## src/rtl/spi_flash_emu_responder_if.sv

```systemverilog
`default_nettype none
// ============================================================================
// Module   : spi_flash_emu_responder_if
// Purpose  : Bundles the SPI pad signals, the backing-memory read port and
//            the status outputs of the SPI flash responder.
//            slave  = responder side, master = board / memory / monitor side.
// Revision : 1.0 - initial release
// ============================================================================
interface spi_flash_emu_responder_if #(
  parameter int MEM_AW = 16
);
  logic              spi_sck_i;
  logic              spi_csb_i;
  logic              spi_mosi_i;
  logic              spi_miso_o;
  logic              spi_miso_oe_o;
  logic              mem_req_o;
  logic [MEM_AW-1:0] mem_addr_o;
  logic [7:0]        mem_rdata_i;
  logic              busy_o;
  logic              cmd_err_o;
  logic [15:0]       rd_count_o;

  modport slave (
    input  spi_sck_i, spi_csb_i, spi_mosi_i, mem_rdata_i,
    output spi_miso_o, spi_miso_oe_o, mem_req_o, mem_addr_o,
           busy_o, cmd_err_o, rd_count_o
  );

  modport master (
    output spi_sck_i, spi_csb_i, spi_mosi_i, mem_rdata_i,
    input  spi_miso_o, spi_miso_oe_o, mem_req_o, mem_addr_o,
           busy_o, cmd_err_o, rd_count_o
  );
endinterface
`default_nettype wire

```

## src/rtl/spi_flash_emu_responder.sv

```systemverilog
`default_nettype none
// ============================================================================
// Module   : spi_flash_emu_responder
// Purpose  : Mode-0 single-lane SPI flash responder serving reads (0x03),
//            JEDEC ID (0x9F) and status (0x05) from an on-chip byte memory.
//            All SPI inputs are oversampled in the clk_i domain.
//            Optional: define SPI_FLASH_EMU_FAST_READ_EN to add fast read
//            (0x0B, 8 dummy clocks); otherwise 0x0B is an unsupported opcode.
// Revision : 1.0 - initial release
// ============================================================================
module spi_flash_emu_responder #(
  parameter int          MEM_AW      = 16,
  parameter int          SYNC_STAGES = 2,
  parameter logic [23:0] JEDEC_ID    = 24'hEF4018
) (
  input wire clk_i,
  input wire rst_i,
  spi_flash_emu_responder_if.slave bus
);

  typedef enum logic [2:0] {
    ST_WAIT_CS = 3'd0,
    ST_IDLE    = 3'd1,
    ST_CMD     = 3'd2,
    ST_ADDR    = 3'd3,
    ST_DATA    = 3'd4,
`ifdef SPI_FLASH_EMU_FAST_READ_EN
    ST_IGNORE  = 3'd5,
    ST_DUMMY   = 3'd6
`else
    ST_IGNORE  = 3'd5
`endif
  } state_t;

  typedef enum logic [1:0] {
    SRC_MEM  = 2'd0,
    SRC_ID   = 2'd1,
    SRC_STAT = 2'd2
  } src_t;

  // Cycles the synchronizers need after reset before synced CSB is trusted.
  localparam logic [7:0] WAIT_FLUSH = 8'(SYNC_STAGES + 1);

  logic [SYNC_STAGES-1:0] sck_sync_q, sck_sync_d;
  logic [SYNC_STAGES-1:0] csb_sync_q, csb_sync_d;
  logic [SYNC_STAGES-1:0] mosi_sync_q, mosi_sync_d;
  logic                   sck_prev_q, sck_prev_d;
  logic                   csb_prev_q, csb_prev_d;

  state_t      state_q, state_d;
  src_t        src_q, src_d;
  logic [4:0]  bit_cnt_q, bit_cnt_d;
  logic [6:0]  opc_q, opc_d;
  logic [23:0] addr_q, addr_d;
  logic [7:0]  shift_out_q, shift_out_d;
  logic [7:0]  pref_q, pref_d;
  logic [1:0]  id_idx_q, id_idx_d;
  logic        fall_armed_q, fall_armed_d;
  logic        mem_req_q, mem_req_d;
  logic [MEM_AW-1:0] mem_addr_q, mem_addr_d;
  logic        req_first_q, req_first_d;
  logic        rdata_vld_q, rdata_vld_d;
  logic        vld_first_q, vld_first_d;
  logic [15:0] rd_count_q, rd_count_d;
  logic        cmd_err_q, cmd_err_d;
  logic        busy_q, busy_d;
  logic [7:0]  wait_cnt_q, wait_cnt_d;
`ifdef SPI_FLASH_EMU_FAST_READ_EN
  logic        fast_q, fast_d;
`endif

  logic        sck_s, csb_s, mosi_s;
  logic        sck_rise, sck_fall, csb_rise, csb_fall;
  logic [7:0]  opcode;
  logic [23:0] addr_inc;
  logic        start_read;

  // Synchronizer shift and edge-detect history.
  always_comb begin
    sck_sync_d  = {sck_sync_q[SYNC_STAGES-2:0], bus.spi_sck_i};
    csb_sync_d  = {csb_sync_q[SYNC_STAGES-2:0], bus.spi_csb_i};
    mosi_sync_d = {mosi_sync_q[SYNC_STAGES-2:0], bus.spi_mosi_i};
    sck_s       = sck_sync_q[SYNC_STAGES-1];
    csb_s       = csb_sync_q[SYNC_STAGES-1];
    mosi_s      = mosi_sync_q[SYNC_STAGES-1];
    sck_prev_d  = sck_s;
    csb_prev_d  = csb_s;
    sck_rise    = sck_s & ~sck_prev_q;
    sck_fall    = ~sck_s & sck_prev_q;
    csb_rise    = csb_s & ~csb_prev_q;
    csb_fall    = ~csb_s & csb_prev_q;
  end

  // Protocol FSM: command decode, address capture, byte shifting and prefetch.
  always_comb begin
    state_d      = state_q;
    src_d        = src_q;
    bit_cnt_d    = bit_cnt_q;
    opc_d        = opc_q;
    addr_d       = addr_q;
    shift_out_d  = shift_out_q;
    pref_d       = pref_q;
    id_idx_d     = id_idx_q;
    fall_armed_d = fall_armed_q;
    mem_req_d    = 1'b0;
    mem_addr_d   = mem_addr_q;
    req_first_d  = req_first_q;
    rdata_vld_d  = mem_req_q;
    vld_first_d  = req_first_q;
    rd_count_d   = rd_count_q;
    cmd_err_d    = 1'b0;
    wait_cnt_d   = wait_cnt_q;
`ifdef SPI_FLASH_EMU_FAST_READ_EN
    fast_d       = fast_q;
`endif
    start_read   = 1'b0;
    opcode       = {opc_q, mosi_s};
    addr_inc     = addr_q + 24'd1;

    if (csb_rise) begin
      // End of transaction wins over any SCK edge seen in the same cycle;
      // in-flight memory data is discarded.
      state_d      = ST_IDLE;
      rdata_vld_d  = 1'b0;
      fall_armed_d = 1'b0;
    end else begin
      case (state_q)
        ST_WAIT_CS: begin
          if (wait_cnt_q != WAIT_FLUSH) wait_cnt_d = wait_cnt_q + 8'd1;
          else if (csb_s)               state_d    = ST_IDLE;
        end
        ST_IDLE: begin
          if (csb_fall) begin
            state_d   = ST_CMD;
            bit_cnt_d = 5'd0;
          end
        end
        ST_CMD: begin
          if (sck_rise) begin
            opc_d     = opcode[6:0];
            bit_cnt_d = bit_cnt_q + 5'd1;
            if (bit_cnt_q == 5'd7) begin
              bit_cnt_d    = 5'd0;
              fall_armed_d = 1'b0;
              case (opcode)
                8'h03: begin
                  state_d = ST_ADDR;
`ifdef SPI_FLASH_EMU_FAST_READ_EN
                  fast_d  = 1'b0;
`endif
                end
`ifdef SPI_FLASH_EMU_FAST_READ_EN
                8'h0B: begin
                  state_d = ST_ADDR;
                  fast_d  = 1'b1;
                end
`endif
                8'h9F: begin
                  state_d     = ST_DATA;
                  src_d       = SRC_ID;
                  shift_out_d = JEDEC_ID[23:16];
                  id_idx_d    = 2'd1;
                end
                8'h05: begin
                  state_d     = ST_DATA;
                  src_d       = SRC_STAT;
                  shift_out_d = 8'h00;
                end
                default: begin
                  state_d   = ST_IGNORE;
                  cmd_err_d = 1'b1;
                end
              endcase
            end
          end
        end
        ST_ADDR: begin
          if (sck_rise) begin
            addr_d    = {addr_q[22:0], mosi_s};
            bit_cnt_d = bit_cnt_q + 5'd1;
            if (bit_cnt_q == 5'd23) begin
              bit_cnt_d = 5'd0;
`ifdef SPI_FLASH_EMU_FAST_READ_EN
              if (fast_q) state_d    = ST_DUMMY;
              else        start_read = 1'b1;
`else
              start_read = 1'b1;
`endif
            end
          end
        end
`ifdef SPI_FLASH_EMU_FAST_READ_EN
        ST_DUMMY: begin
          if (sck_rise) begin
            bit_cnt_d = bit_cnt_q + 5'd1;
            if (bit_cnt_q == 5'd7) begin
              bit_cnt_d  = 5'd0;
              start_read = 1'b1;
            end
          end
        end
`endif
        ST_DATA: begin
          // Rises count bits taken by the master; only falls that follow a
          // rise of this phase move MISO, so the fall closing the last
          // command/address bit leaves the freshly loaded bit 7 in place.
          if (sck_rise) begin
            fall_armed_d = 1'b1;
            bit_cnt_d    = {2'b00, bit_cnt_q[2:0] + 3'd1};
            if (bit_cnt_q[2:0] == 3'd7 && src_q == SRC_MEM)
              rd_count_d = rd_count_q + 16'd1;
          end else if (sck_fall && fall_armed_q) begin
            fall_armed_d = 1'b0;
            if (bit_cnt_q[2:0] == 3'd0) begin
              case (src_q)
                SRC_MEM: shift_out_d = pref_q;
                SRC_ID: begin
                  case (id_idx_q)
                    2'd1: begin
                      shift_out_d = JEDEC_ID[15:8];
                      id_idx_d    = 2'd2;
                    end
                    2'd2: begin
                      shift_out_d = JEDEC_ID[7:0];
                      id_idx_d    = 2'd3;
                    end
                    default: shift_out_d = 8'h00;
                  endcase
                end
                default: shift_out_d = 8'h00;
              endcase
            end else begin
              shift_out_d = {shift_out_q[6:0], 1'b0};
            end
            if (bit_cnt_q[2:0] == 3'd6 && src_q == SRC_MEM) begin
              addr_d      = addr_inc;
              mem_req_d   = 1'b1;
              mem_addr_d  = addr_inc[MEM_AW-1:0];
              req_first_d = 1'b0;
            end
          end
          if (rdata_vld_q) begin
            if (vld_first_q) shift_out_d = bus.mem_rdata_i;
            else             pref_d      = bus.mem_rdata_i;
          end
        end
        default: ;
      endcase

      if (start_read) begin
        state_d      = ST_DATA;
        src_d        = SRC_MEM;
        mem_req_d    = 1'b1;
        mem_addr_d   = addr_d[MEM_AW-1:0];
        req_first_d  = 1'b1;
        shift_out_d  = 8'h00;
        fall_armed_d = 1'b0;
      end
    end

    busy_d = (state_d != ST_IDLE);
  end

  // State and datapath registers; reset aborts any transaction.
  always_ff @(posedge clk_i or posedge rst_i) begin
    if (rst_i) begin
      sck_sync_q   <= '0;
      csb_sync_q   <= '1;
      mosi_sync_q  <= '0;
      sck_prev_q   <= 1'b0;
      csb_prev_q   <= 1'b1;
      state_q      <= ST_WAIT_CS;
      src_q        <= SRC_MEM;
      bit_cnt_q    <= 5'd0;
      opc_q        <= 7'd0;
      addr_q       <= 24'd0;
      shift_out_q  <= 8'd0;
      pref_q       <= 8'd0;
      id_idx_q     <= 2'd0;
      fall_armed_q <= 1'b0;
      mem_req_q    <= 1'b0;
      mem_addr_q   <= '0;
      req_first_q  <= 1'b0;
      rdata_vld_q  <= 1'b0;
      vld_first_q  <= 1'b0;
      rd_count_q   <= 16'd0;
      cmd_err_q    <= 1'b0;
      busy_q       <= 1'b0;
      wait_cnt_q   <= 8'd0;
`ifdef SPI_FLASH_EMU_FAST_READ_EN
      fast_q       <= 1'b0;
`endif
    end else begin
      sck_sync_q   <= sck_sync_d;
      csb_sync_q   <= csb_sync_d;
      mosi_sync_q  <= mosi_sync_d;
      sck_prev_q   <= sck_prev_d;
      csb_prev_q   <= csb_prev_d;
      state_q      <= state_d;
      src_q        <= src_d;
      bit_cnt_q    <= bit_cnt_d;
      opc_q        <= opc_d;
      addr_q       <= addr_d;
      shift_out_q  <= shift_out_d;
      pref_q       <= pref_d;
      id_idx_q     <= id_idx_d;
      fall_armed_q <= fall_armed_d;
      mem_req_q    <= mem_req_d;
      mem_addr_q   <= mem_addr_d;
      req_first_q  <= req_first_d;
      rdata_vld_q  <= rdata_vld_d;
      vld_first_q  <= vld_first_d;
      rd_count_q   <= rd_count_d;
      cmd_err_q    <= cmd_err_d;
      busy_q       <= busy_d;
      wait_cnt_q   <= wait_cnt_d;
`ifdef SPI_FLASH_EMU_FAST_READ_EN
      fast_q       <= fast_d;
`endif
    end
  end

  assign bus.spi_miso_oe_o = (state_q == ST_DATA);
  assign bus.spi_miso_o    = (state_q == ST_DATA) & shift_out_q[7];
  assign bus.mem_req_o     = mem_req_q;
  assign bus.mem_addr_o    = mem_addr_q;
  assign bus.busy_o        = busy_q;
  assign bus.cmd_err_o     = cmd_err_q;
  assign bus.rd_count_o    = rd_count_q;

endmodule
`default_nettype wire

```

## src/flat_wrapper.sv

```systemverilog
// flat-port wrapper written by rule: the top's interface ports become plain ports
module spi_flash_emu_responder_flat 
#(
  parameter int          MEM_AW      = 16,
  parameter int          SYNC_STAGES = 2,
  parameter logic [23:0] JEDEC_ID    = 24'hEF4018
)
  (clk_i, rst_i, bus_spi_sck_i, bus_spi_csb_i, bus_spi_mosi_i, bus_mem_rdata_i, bus_spi_miso_o, bus_spi_miso_oe_o, bus_mem_req_o, bus_mem_addr_o, bus_busy_o, bus_cmd_err_o, bus_rd_count_o);
  spi_flash_emu_responder_if #(.MEM_AW(MEM_AW)) bus_i ();
  input wire clk_i;
  input wire rst_i;
  input wire logic [$bits(bus_i.spi_sck_i)-1:0] bus_spi_sck_i;
  input wire logic [$bits(bus_i.spi_csb_i)-1:0] bus_spi_csb_i;
  input wire logic [$bits(bus_i.spi_mosi_i)-1:0] bus_spi_mosi_i;
  input wire logic [$bits(bus_i.mem_rdata_i)-1:0] bus_mem_rdata_i;
  output wire logic [$bits(bus_i.spi_miso_o)-1:0] bus_spi_miso_o;
  output wire logic [$bits(bus_i.spi_miso_oe_o)-1:0] bus_spi_miso_oe_o;
  output wire logic [$bits(bus_i.mem_req_o)-1:0] bus_mem_req_o;
  output wire logic [$bits(bus_i.mem_addr_o)-1:0] bus_mem_addr_o;
  output wire logic [$bits(bus_i.busy_o)-1:0] bus_busy_o;
  output wire logic [$bits(bus_i.cmd_err_o)-1:0] bus_cmd_err_o;
  output wire logic [$bits(bus_i.rd_count_o)-1:0] bus_rd_count_o;
  assign bus_i.spi_sck_i = bus_spi_sck_i;
  assign bus_i.spi_csb_i = bus_spi_csb_i;
  assign bus_i.spi_mosi_i = bus_spi_mosi_i;
  assign bus_i.mem_rdata_i = bus_mem_rdata_i;
  assign bus_spi_miso_o = bus_i.spi_miso_o;
  assign bus_spi_miso_oe_o = bus_i.spi_miso_oe_o;
  assign bus_mem_req_o = bus_i.mem_req_o;
  assign bus_mem_addr_o = bus_i.mem_addr_o;
  assign bus_busy_o = bus_i.busy_o;
  assign bus_cmd_err_o = bus_i.cmd_err_o;
  assign bus_rd_count_o = bus_i.rd_count_o;
  spi_flash_emu_responder #(.MEM_AW(MEM_AW), .SYNC_STAGES(SYNC_STAGES), .JEDEC_ID(JEDEC_ID)) u_core (.clk_i(clk_i), .rst_i(rst_i), .bus(bus_i));
endmodule
```

## config.mk

```make
export PLATFORM = ihp-sg13g2
export DESIGN_NAME = spi_flash_emu_responder_flat
export DESIGN_NICKNAME = d
export VERILOG_FILES = /design/src/rtl/spi_flash_emu_responder_if.sv /design/src/rtl/spi_flash_emu_responder.sv /design/src/flat_wrapper.sv
export SDC_FILE = /design/constraint.sdc
export NUM_CORES = 1
export LEC_CHECK = 0
export BUFFER_PORTS_ARGS = -buffer_cell sg13g2_buf_4
export CORE_ASPECT_RATIO = 1.2
export CORE_MARGIN = 22
export CORE_UTILIZATION = 40
export DETAILED_ROUTE_END_ITERATION = 10
export SYNTH_ARGS = -nofsm -noshare
export SYNTH_HDL_FRONTEND = slang
export SYNTH_SLANG_ARGS = --single-unit
```

## constraint.sdc

```tcl
create_clock -name clk_i -period 1.95 [get_ports clk_i]
set_input_delay 0.0975 -clock clk_i [delete_from_list [all_inputs] [get_ports clk_i]]
set_output_delay 0.0975 -clock clk_i [all_outputs]
set_load 0.01 [all_outputs]
```

### Word level (Yosys, flattened, before mapping)

Cells that the tools add are included.

* flip-flop bits (word level): 114

* multiplexer cells: 80
* bitwise logic cells: 11
* add/sub/neg operators: 5
* reductions and logical operators: 31
* equality and inequality tests: 35

Operator list (number)
* $mux 24: 4
* $mux 16: 5
* $mux 8: 8
* $pmux 24 s2: 1
* $pmux 8 s2: 3
* $mux 5: 6
* $mux 1: 27
* $add 24x1->24 const B: 1
* $mux 2: 11
* $mux 3: 7
* $ne 2x1->1 const B: 10
* $pmux 5 s4: 1
* $add 16x1->16 const B: 1
* $reduce_bool 2->1: 8
* $reduce_and 5->1: 3
* $pmux 7 s2: 1
* $ne 4x2->1 const B: 3
* $pmux 2 s2: 3
* $reduce_and 4->1: 3
* $reduce_and 6->1: 2
* $reduce_and 10->1: 1
* $eq 3x3->1 const B: 3
* $pmux 3 s3: 1
* $add 8x1->8 const B: 1
* 28 further kinds: 48

### Depth between registers and ports, before layout

Gate-level depths: netlist of run 1.

* word-level depth: 10
* mapped depth: 11

### Worst setup path before layout of run 1

OpenSTA, ideal clock, no wires.

* kind: register to register
* start point: register u_core.state_q[1]
* end point: register u_core.mem_addr_q[9] (netlist: u_core.bus.mem_addr_o[9])
* library setup time: 122 ps
* stages on the path, launching flop included: 11
* data required time: 1828 ps
* buffers on the path: 4
* slack: 630 ps
* data arrival time: 1198 ps
* path through: dfrbpq_1 buf_8 nand3b_1 or2_1 buf_4 nor3_2 o21ai_1 buf_4 buf_8 a22oi_1 nand2_1

* longest elaborated chain between the ends: 5

Ends and longest elaborated chain
* start, declared: line spi_flash_emu_responder.sv:50 `state_t state_q, state_d;`
* start signal, assigned: line spi_flash_emu_responder.sv:299 `state_q <= state_d;`
* $eq 3x2->1: line spi_flash_emu_responder.sv:127 `case (state_q)`
* $mux 1: line spi_flash_emu_responder.sv:127
* $mux 1: line spi_flash_emu_responder.sv:120 `if (csb_rise) begin`
* $ne 2x2->1 (no source line) / $reduce_bool 2->1 (equally long branches)
* $reduce_and 5->1 (no source line)
* end signal, assigned: line spi_flash_emu_responder.sv:309 `mem_addr_q <= mem_addr_d;`
* end, declared: line spi_flash_emu_responder.sv:60 `logic [MEM_AW-1:0] mem_addr_q, mem_addr_d;`

Parallel ways exist; a longest one is shown, timed or not. The select of a mux whose other input is x is not followed.
A chain may end at the register's enable or synchronous reset.

### Worst setup path in the final report of run 1

* start point: register u_core.state_q[2]
* end point: register u_core.addr_q[14]

* longest elaborated chain between the ends: 2

Ends and longest elaborated chain
* $eq 3x3->1 / $eq 3x2->1 (equally long branches): line spi_flash_emu_responder.sv:127
* $pmux 24 s2 (*): line spi_flash_emu_responder.sv:127
* end signal, assigned: line spi_flash_emu_responder.sv:303 `addr_q <= addr_d;`
* end, declared: line spi_flash_emu_responder.sv:54 `logic [23:0] addr_q, addr_d;`

Every way passes the cells marked *; elsewhere a longest branch is shown, timed or not.

==> run metrics, run 1 <==
nets 719; fmax 0.587 GHz; Metal3 Wirelength 8.42 mm; mapped cell area 10300 sq um; max-fanout violation count 1; violated checks fanout limit; DR pass1 iterations 4; gpl congestion 0.546; TAP cells 0; setup violators final 0; die area 41800 sq um; xor and xnor area share after synthesis 4.81%; final hold violation count 0; Worst EP required 2.12 ns; DP Wirelength 15.1 mm; commonest cells after routing, fill and taps aside 106 x dfrbpq_1, 72 x nand2_1, 68 x o21ai_1; compound-cell area share of the yosys netlist 14.1%; CTS buffer count 17; crit start category flip-flop; core footprint 25400 sq um; Post-Route WL 19.8 mm; num ports 50; CTS tree done; length of routed Metal4 wiring 885 um; Critical Path AT 1.88 ns; # diodes 0; fin crit period 1.70 ns; simple-gate share of the synthesized area 21.3%; filler instances 1486; PwrDens 480 nW/um^2; post-synthesis register bit count 106; Post-CTS Setup Bufs 0; static leakage 917 nW; Yosys warning total 1; DIE HEIGHT 219 um; Hold Crit Class in2async; Die W 190 um; Rel. slew slack 83.5%; Synth Area per Inst 16.5 sq um; worst-path fanout max 8; Initial Util 40.5%; Area growth syn-to-layout 15.1%; CTS resizes 0; total track usage 6.55%; TNS Setup 0 ns; outcome complete, but fails checks; clock latency on the worst-skew pair 0.30 ns; syn nets 634; worst vdd ir 11.0 mV; DR WL/cell 27.8 um; Worst-path clk slew 0.03 ns; wl on Metal2 10.4 mm; Cell variety after synth 34; CTS max path bufs 2; skew final 0.00307 ns; FP Rows 46; critical path type reg2reg; H-tree depth 4; share of cells above drive strength 1 11.5%; Buffers on Ports 49; largest net degree at the start of global routing 17; Root Buffer buf_8; initial antenna violation count 0; clk sinks 106; vias in the first global route 4807; post-synthesis sequential area ratio 50.6%; Avg Vias per Cell 6.79; drt drc 0; Max-Cap Viols 0; routed vias 4823; ANT nets after route 0; Worst Setup End Kind flip-flop; RSZ-0062 raised after global routing false; combinational family with the most area after synthesis simple AND/OR/NAND/NOR gates; Slew Limit Fails 0; initial DRC count 347; global route total overflow 0; first-pass GRT wire length 31.6 mm; period utilization 87.4%; Worst-Margin Slew 0.413 ns; mux cell area share after synthesis 2.65%; total chip power 5.67 mW; Syn Inst Count 621; most common cell after layout, fill and taps aside dfrbpq_1
## cells in the mapped netlist
cell      count  area (sq um)
dfrbpq_1    106          5190
nand2_1      72           523
o21ai_1      68           617
nor2_1       44           319
a21oi_1      40           363
buf_1        30           218
a22oi_1      25           271
xnor2_1      23           334
inv_1        21           114
nand3_1      21           191
nor3_1       21           191
and2_1       15           136
mux2_1       15           272
nand4_1      11           120
xor2_1       11           160
a221oi_1     10           145
buf_2         9          81.6
nor2b_1       9          81.6
nand3b_1      8           102
nor4_1        8          87.1
buf_4         7           102
nand2b_1      7          63.5
buf_8         6           142
nor3_2        6          98.0
or2_1         6          54.4
or4_1         5          72.6
a21o_1        4          50.8
nor2_2        3          32.7
and4_1        2          29.0
inv_2         2          14.5
nand2b_2      2          29.0
or3_1         2          25.4
and3_1        1          12.7
nor4_2        1          21.8
## cell families (layout without fill, tap and decap cells)
kind of cell | Yosys count | count (layout)
XOR/XNOR | 34 | 34
AND/OR/NAND/NOR | 244 | 244
multiplexers | 15 | 15
buffers and inverters | 75 | 164
AO/OA/AOI/OAI | 147 | 147
flip-flops | 106 | 106
## power breakdown
part	switching, mW	internal, mW	total, mW
clock	0.617	1.24	1.85
sequential	0.114	3.19	3.30
combinational	0.305	0.212	0.517
total	1.04	4.64	5.67
## per-stage QoR
| step | cell area [sq um] | util (%) | setup slack, ns | std cells | hold slack, ns |
|---|---|---|---|---|---|
| final | 11800 | 46.6 | 0.247 | 710 | 0.174 |
| after global routing | 11800 | 46.6 | 0.125 | 710 | 0.168 |
| after CTS | 11800 | 46.6 | 0.275 | 710 | 0.163 |
| after detailed placement | 10900 | 42.8 | 0.300 | 676 | 0.184 |
| after global placement | 10900 | 42.8 | 0.351 | 676 | 0.185 |
| after floorplan | 10300 | - | 0.630 | 621 | 0.130 |
## area by class of cell
type                            count  area, sq um  area share [%]
Sequential cell                   106         5190            43.9
Inverter                           23          131            1.11
Clock inverter                      6         32.7           0.276
Timing Repair Buffer              118         1310            11.1
Clock buffer                       17          749            6.34
Multi-Input combinational cell    440         4400            37.2
## final timing paths
path                                                 start                          endpoint  slack, ns  depth (start not counted)
setup / recovery               u_core.state_q[2]$_DFF_PP0_     u_core.addr_q[14]$_DFFE_PP0N_       0.25                          8
hold / removal                                       rst_i   u_core.bit_cnt_q[1]$_DFFE_PP0P_       0.17                          3
setup reg to reg               u_core.state_q[2]$_DFF_PP0_     u_core.addr_q[14]$_DFFE_PP0N_       0.25                          8
hold reg to reg            u_core.mosi_sync_q[0]$_DFF_PP0_   u_core.mosi_sync_q[1]$_DFF_PP0_       0.19                          0
max in group asynchronous                            rst_i  u_core.wait_cnt_q[0]$_DFFE_PP0P_       1.29                          5
min in group clk_i         u_core.mosi_sync_q[0]$_DFF_PP0_   u_core.mosi_sync_q[1]$_DFF_PP0_       0.19                          0
## per-layer routing
metal / part of all wire, % / track usage [%]
Metal3: 43 / 9.83
Metal2: 53 / 17.1
Metal4: 4.5 / 0.118
Metal5: 0.17 / 0
## flip-flops by register name (all words and copies together) (netlist names), 2 cells and up
register and count:
u_core.src_q 2, u_core.id_idx_q 2, u_core.csb_sync_q 2, u_core.bit_cnt_q 5
u_core.state_q 3, u_core.pref_q 8, u_core.mosi_sync_q 2, u_core.wait_cnt_q 8
u_core.addr_q 16, u_core.opc_q 7, u_core.shift_out_q 8, u_core.bus.rd_count_o 16
u_core.sck_sync_q 2, u_core.bus.mem_addr_o 16
## worst max-delay path, cell delays in order (launching register included)
cell      delay (ns)
dfrbpq_1        0.27
nand2b_2        0.10
nand2b_1        0.24
inv_2           0.17
nand2_1         0.23
buf_1           0.21
o21ai_1         0.16
a21o_1          0.16
o21ai_1         0.04
## timing repair
action / in CTS / in global routing
hold buffers: 11 / 0
setup endpoints to repair: 0 / 0
endpoints found under the hold margin: 11 / 0
No activity file was read; power rests on OpenSTA's default activity.
==> inputs of run 2 (changes only) <==
CORE_UTILIZATION = 54   (was 40)
PLACE_DENSITY = 0.78   (was unset)
==> run metrics, run 2 (synthesis gave the netlist of run 1 again) <==
critical path type reg2reg; violated checks fanout limit; Critical Path AT 1.91 ns; setup violators final 0; commonest cells after routing, fill and taps aside 106 x dfrbpq_1, 72 x nand2_1, 68 x o21ai_1; PwrDens 482 nW/um^2; Clock Power Share 32.8%; num ports 50; length of routed Metal4 wiring 756 um; RSZ-0062 raised after global routing false; Die W 170 um; global route total overflow 0; dpl cells 671; drt drc 0; static leakage 510 nW; Metal3 Wirelength 8.01 mm; share of cells above drive strength 1 11.9%; Top Family by Delay on Critical Path simple AND/OR/NAND/NOR gates; TAP cells 0; CP peak stage delay 0.25 ns; initial DRC count 244; largest net degree at the start of global routing 17; Post-Route WL 19.1 mm; nets 714; Net Sw Frac 18.4%; Avg Vias per Cell 6.77; total track usage 7.80%; TNS Setup 0 ns; CTS max path bufs 2; skew final 0.00673 ns; core footprint 18500 sq um; worst path bufs/invs 2; gpl congestion 0.503; DR pass1 iterations 4; Worst Setup End Kind flip-flop; P_sw 1.04 mW; CTS buffer count 17; Worst EP required 2.12 ns; Max-Cap Viols 0; DR WL/cell 27.1 um; Worst-Margin Slew 0.493 ns; clk sinks 106; first-pass GRT wire length 30.4 mm; Combinational Power Share 9.1%; ANT nets after route 0; wl on Metal2 10.3 mm; most common cell after layout, fill and taps aside dfrbpq_1; non-filler cells in the finished layout 705; H-tree depth 4; worst-path cell chain buf_1 -> nand3b_1 -> nor2_2 -> nand2_1 -> nor3_1 -> buf_1 -> nand3b_1 -> nand3_1; crit start category flip-flop; Slew Limit Fails 0; Post-CTS Setup Bufs 0; Rel. slew slack 80.3%; final hold violation count 0; Initial Util 55.4%; die area 33100 sq um; final core occ 63.6%; routed vias 4772; worst-path fanout max 8; fin crit period 1.74 ns; vias in the first global route 4687; Cell Int Power 4.64 mW; initial antenna violation count 0; FP Rows 39; CTS resizes 0; clock latency on the worst-skew pair 0.30 ns; Worst-path clk slew 0.03 ns; period utilization 89.1%; CTS tree done; Slowest cell on crit path buf_1; Root Buffer buf_8; CTS Hold Buffers Added 11; worst vdd ir 35.6 mV; Area growth syn-to-layout 14.8%; DIE HEIGHT 195 um; Buffers on Ports 49; DP Wirelength 14.6 mm; fmax 0.576 GHz; max-fanout violation count 1; outcome complete, but fails checks; sequential share of power 58.2%; # diodes 0; Hold Crit Class in2async
==> run 2: cell count changes in the layout (fill, tap and decap cells not counted), sizes merged <==
| cell | before | now |
|---|---|---|
| buf | 124 | 119 |
==> run 2: worst register-to-register path, stage by stage, from the launching register on <==
cell and delay [ns]:
dfrbpq_1 0.20, buf_1 0.15, nand3b_1 0.17, nor2_2 0.21, nand2_1 0.20, nor3_1 0.24
buf_1 0.25, nand3b_1 0.12, nand3_1 0.08
==> run 2: layout make-up <==
type / instances / area, sq um
fill: 889 / 6750
clock buffer: 17 / 749
sequential: 106 / 5190
timing repair buffer: 113 / 1280
clock inverter: 6 / 32.7
inverter: 23 / 131
multi-input combinational: 440 / 4400
==> run 2: power by group through the flow <==
| stage | Sequential, mW | Combinational [mW] | Clock (mW) |
|---|---|---|---|
| 2_1_floorplan | 3.28 | 0.409 | 0 |
| 4_1_cts | 3.30 | 0.513 | 1.89 |
| 6_report | 3.30 | 0.515 | 1.86 |
| 3_3_place_gp | 3.32 | 0.469 | 0 |
| 3_5_place_dp | 3.33 | 0.495 | 0 |
| 5_1_grt | 3.32 | 0.566 | 1.96 |
==> run 2: final timing paths <==
kind	startpoint	end	slack, ns	cells past startpoint
max reg2reg	u_core.state_q[1]$_DFF_PP0_	u_core.bus.mem_addr_o[12]$_DFFE_PP0P_	0.21	8
min	rst_i	u_core.bit_cnt_q[3]$_DFFE_PP0P_	0.05	2
max	u_core.state_q[1]$_DFF_PP0_	u_core.bus.mem_addr_o[12]$_DFFE_PP0P_	0.21	8
min reg2reg	u_core.mosi_sync_q[0]$_DFF_PP0_	u_core.mosi_sync_q[1]$_DFF_PP0_	0.19	0
max in group asynchronous	rst_i	u_core.bus.cmd_err_o$_DFF_PP0_	1.25	5
min in group clk_i	u_core.mosi_sync_q[0]$_DFF_PP0_	u_core.mosi_sync_q[1]$_DFF_PP0_	0.19	0
==> run 2: through the flow <==
stage          cell area (sq um)  hold slack (ns)  setup WS (ns)  power (mW)
6_report                   11800           0.0514          0.212        5.68
5_1_grt                    11800           0.0438          0.102        5.84
4_1_cts                    11800           0.0313          0.252        5.70
3_5_place_dp               10800            0.184          0.262        3.83
3_3_place_gp               10800            0.184          0.363        3.78
2_1_floorplan              10300            0.130          0.630        3.69
==> run 2: metal layers <==
| layer | track usage [%] | part of all wire (%) |
|---|---|---|
| Metal2 | 20.4 | 54 |
| Metal3 | 11.6 | 42 |
| Metal4 | 0.161 | 4.0 |
| Metal5 | 0 | 0.052 |
==> inputs of run 3 (changes only) <==
CORE_ASPECT_RATIO = unset   (was 1.2)
PLACE_DENSITY = 0.84   (was 0.78)
==> run metrics, run 3 (synthesis gave the netlist of run 1 again) <==
die area 33100 sq um; # diodes 0; Avg Vias per Cell 6.90; violated checks fanout limit; DR pass1 iterations 4; CTS tree done; num ports 50; worst-path fanout max 8; Cell Int Power 4.02 mW; gpl congestion 0.522; final hold violation count 0; total chip power 4.96 mW; outcome complete, but fails checks; TAP cells 0; CTS resizes 0; largest net degree at the start of global routing 17; critical path type reg2reg; share of cells above drive strength 1 11.7%; static leakage 528 nW; clock latency on the worst-skew pair 0.34 ns; skew final 0.00569 ns; TNS Setup 0 ns; initial antenna violation count 0; fin crit period 1.66 ns; Worst EP required 2.16 ns; Hold Crit Class in2async; vias in the first global route 4755; DIE HEIGHT 182 um; global route total overflow 0; Post-Route WL 19.0 mm; Buffers on Ports 49; Post-CTS Setup Bufs 0; ANT nets after route 0; clk sinks 106; H-tree depth 4; most common cell after layout, fill and taps aside dfrbpq_1; worst vdd ir 4.70 mV; max-fanout violation count 1; Hold WS 0.0417 ns; FP Rows 36; period utilization 85.4%; FF-to-FF path depth 6; Area growth syn-to-layout 11.5%; nets 716; initial DRC count 328; P_sw 936 uW; non-filler cells in the finished layout 707; Die W 182 um; RSZ-0062 raised after global routing false; CTS max path bufs 2; Initial Util 54.8%; PwrDens 433 nW/um^2; Worst-path clk slew 0.04 ns; DP Wirelength 14.3 mm; Max-Cap Viols 0; sequential share of power 66.5%; Worst Setup End Kind flip-flop; drt drc 0; core footprint 18700 sq um; commonest cells after routing, fill and taps aside 106 x dfrbpq_1, 72 x nand2_1, 68 x o21ai_1; Root Buffer buf_4; Clock Power Share 23.4%; Net Sw Frac 18.9%; first-pass GRT wire length 31.1 mm; Critical Path AT 1.88 ns; Rel. slew slack 81.0%; CTS Hold Buffers Added 11; Worst-Margin Slew 0.475 ns; DR WL/cell 26.9 um; Slew Limit Fails 0; routed vias 4875; setup violators final 0; total track usage 7.91%; crit start category flip-flop; dpl cells 673; filler instances 940; CTS buffer count 17; Combinational Power Share 10.1%; fmax 0.601 GHz
run 3: cell types whose count changed in the layout (fill, tap and decap cells not counted), sizes merged:
cell,previous run,this run
buf,119,121
run 3: area by class of cell:
cell class | instances | area (sq um) | share of cell area [%]
Clock inverter | 6 | 32.7 | 0.285
Inverter | 23 | 131 | 1.14
Clock buffer | 17 | 392 | 3.42
Multi-Input combinational cell | 440 | 4400 | 38.5
Timing Repair Buffer | 115 | 1290 | 11.3
Sequential cell | 106 | 5190 | 45.4
run 3: power by group through the flow:
stage          logic (mW)  registers [mW]  clock network, mW
2_1_floorplan       0.409            3.28                  0
3_3_place_gp        0.464            3.32                  0
3_5_place_dp        0.480            3.33                  0
4_1_cts             0.498            3.30               1.18
5_1_grt             0.555            3.32               1.25
6_report            0.502            3.30               1.16
run 3: worst max-delay path, cell delays in order, from the launching register on:
cell      delay, ns
dfrbpq_1       0.26
nand4_1        0.36
nor3_2         0.16
nand4_1        0.29
o21ai_1        0.23
a21o_1         0.16
o21ai_1        0.05
run 3: per-layer routing:
metal	wire length (um)	global-route usage (%)
Metal2	9550	20.3
Metal3	8300	12.1
Metal4	1190	0.163
Metal5	0	0
run 3: worst paths after layout:
check                                                  endpoint  slack, ns                      startpoint
hold / removal             u_core.bus.rd_count_o[6]$_DFFE_PP0P_       0.04                           rst_i
max in group asynchronous       u_core.bit_cnt_q[1]$_DFFE_PP0P_       1.24                           rst_i
min in group clk_i               u_core.csb_sync_q[1]$_DFF_PP1_       0.19  u_core.csb_sync_q[0]$_DFF_PP1_
setup reg to reg                  u_core.addr_q[14]$_DFFE_PP0N_       0.29    u_core.addr_q[0]$_DFFE_PP0N_
setup / recovery                  u_core.addr_q[14]$_DFFE_PP0N_       0.29    u_core.addr_q[0]$_DFFE_PP0N_
hold reg to reg                  u_core.csb_sync_q[1]$_DFF_PP1_       0.19  u_core.csb_sync_q[0]$_DFF_PP1_
run 3: through the flow:
| stage | setup slack, ns | util, % | instance area, sq um |
|---|---|---|---|
| 2_1_floorplan | 0.630 | - | 10300 |
| 3_3_place_gp | 0.451 | 57.8 | 10800 |
| 3_5_place_dp | 0.337 | 57.8 | 10800 |
| 4_1_cts | 0.329 | 61.0 | 11400 |
| 5_1_grt | 0.175 | 61.0 | 11400 |
| 6_report | 0.286 | 61.0 | 11400 |
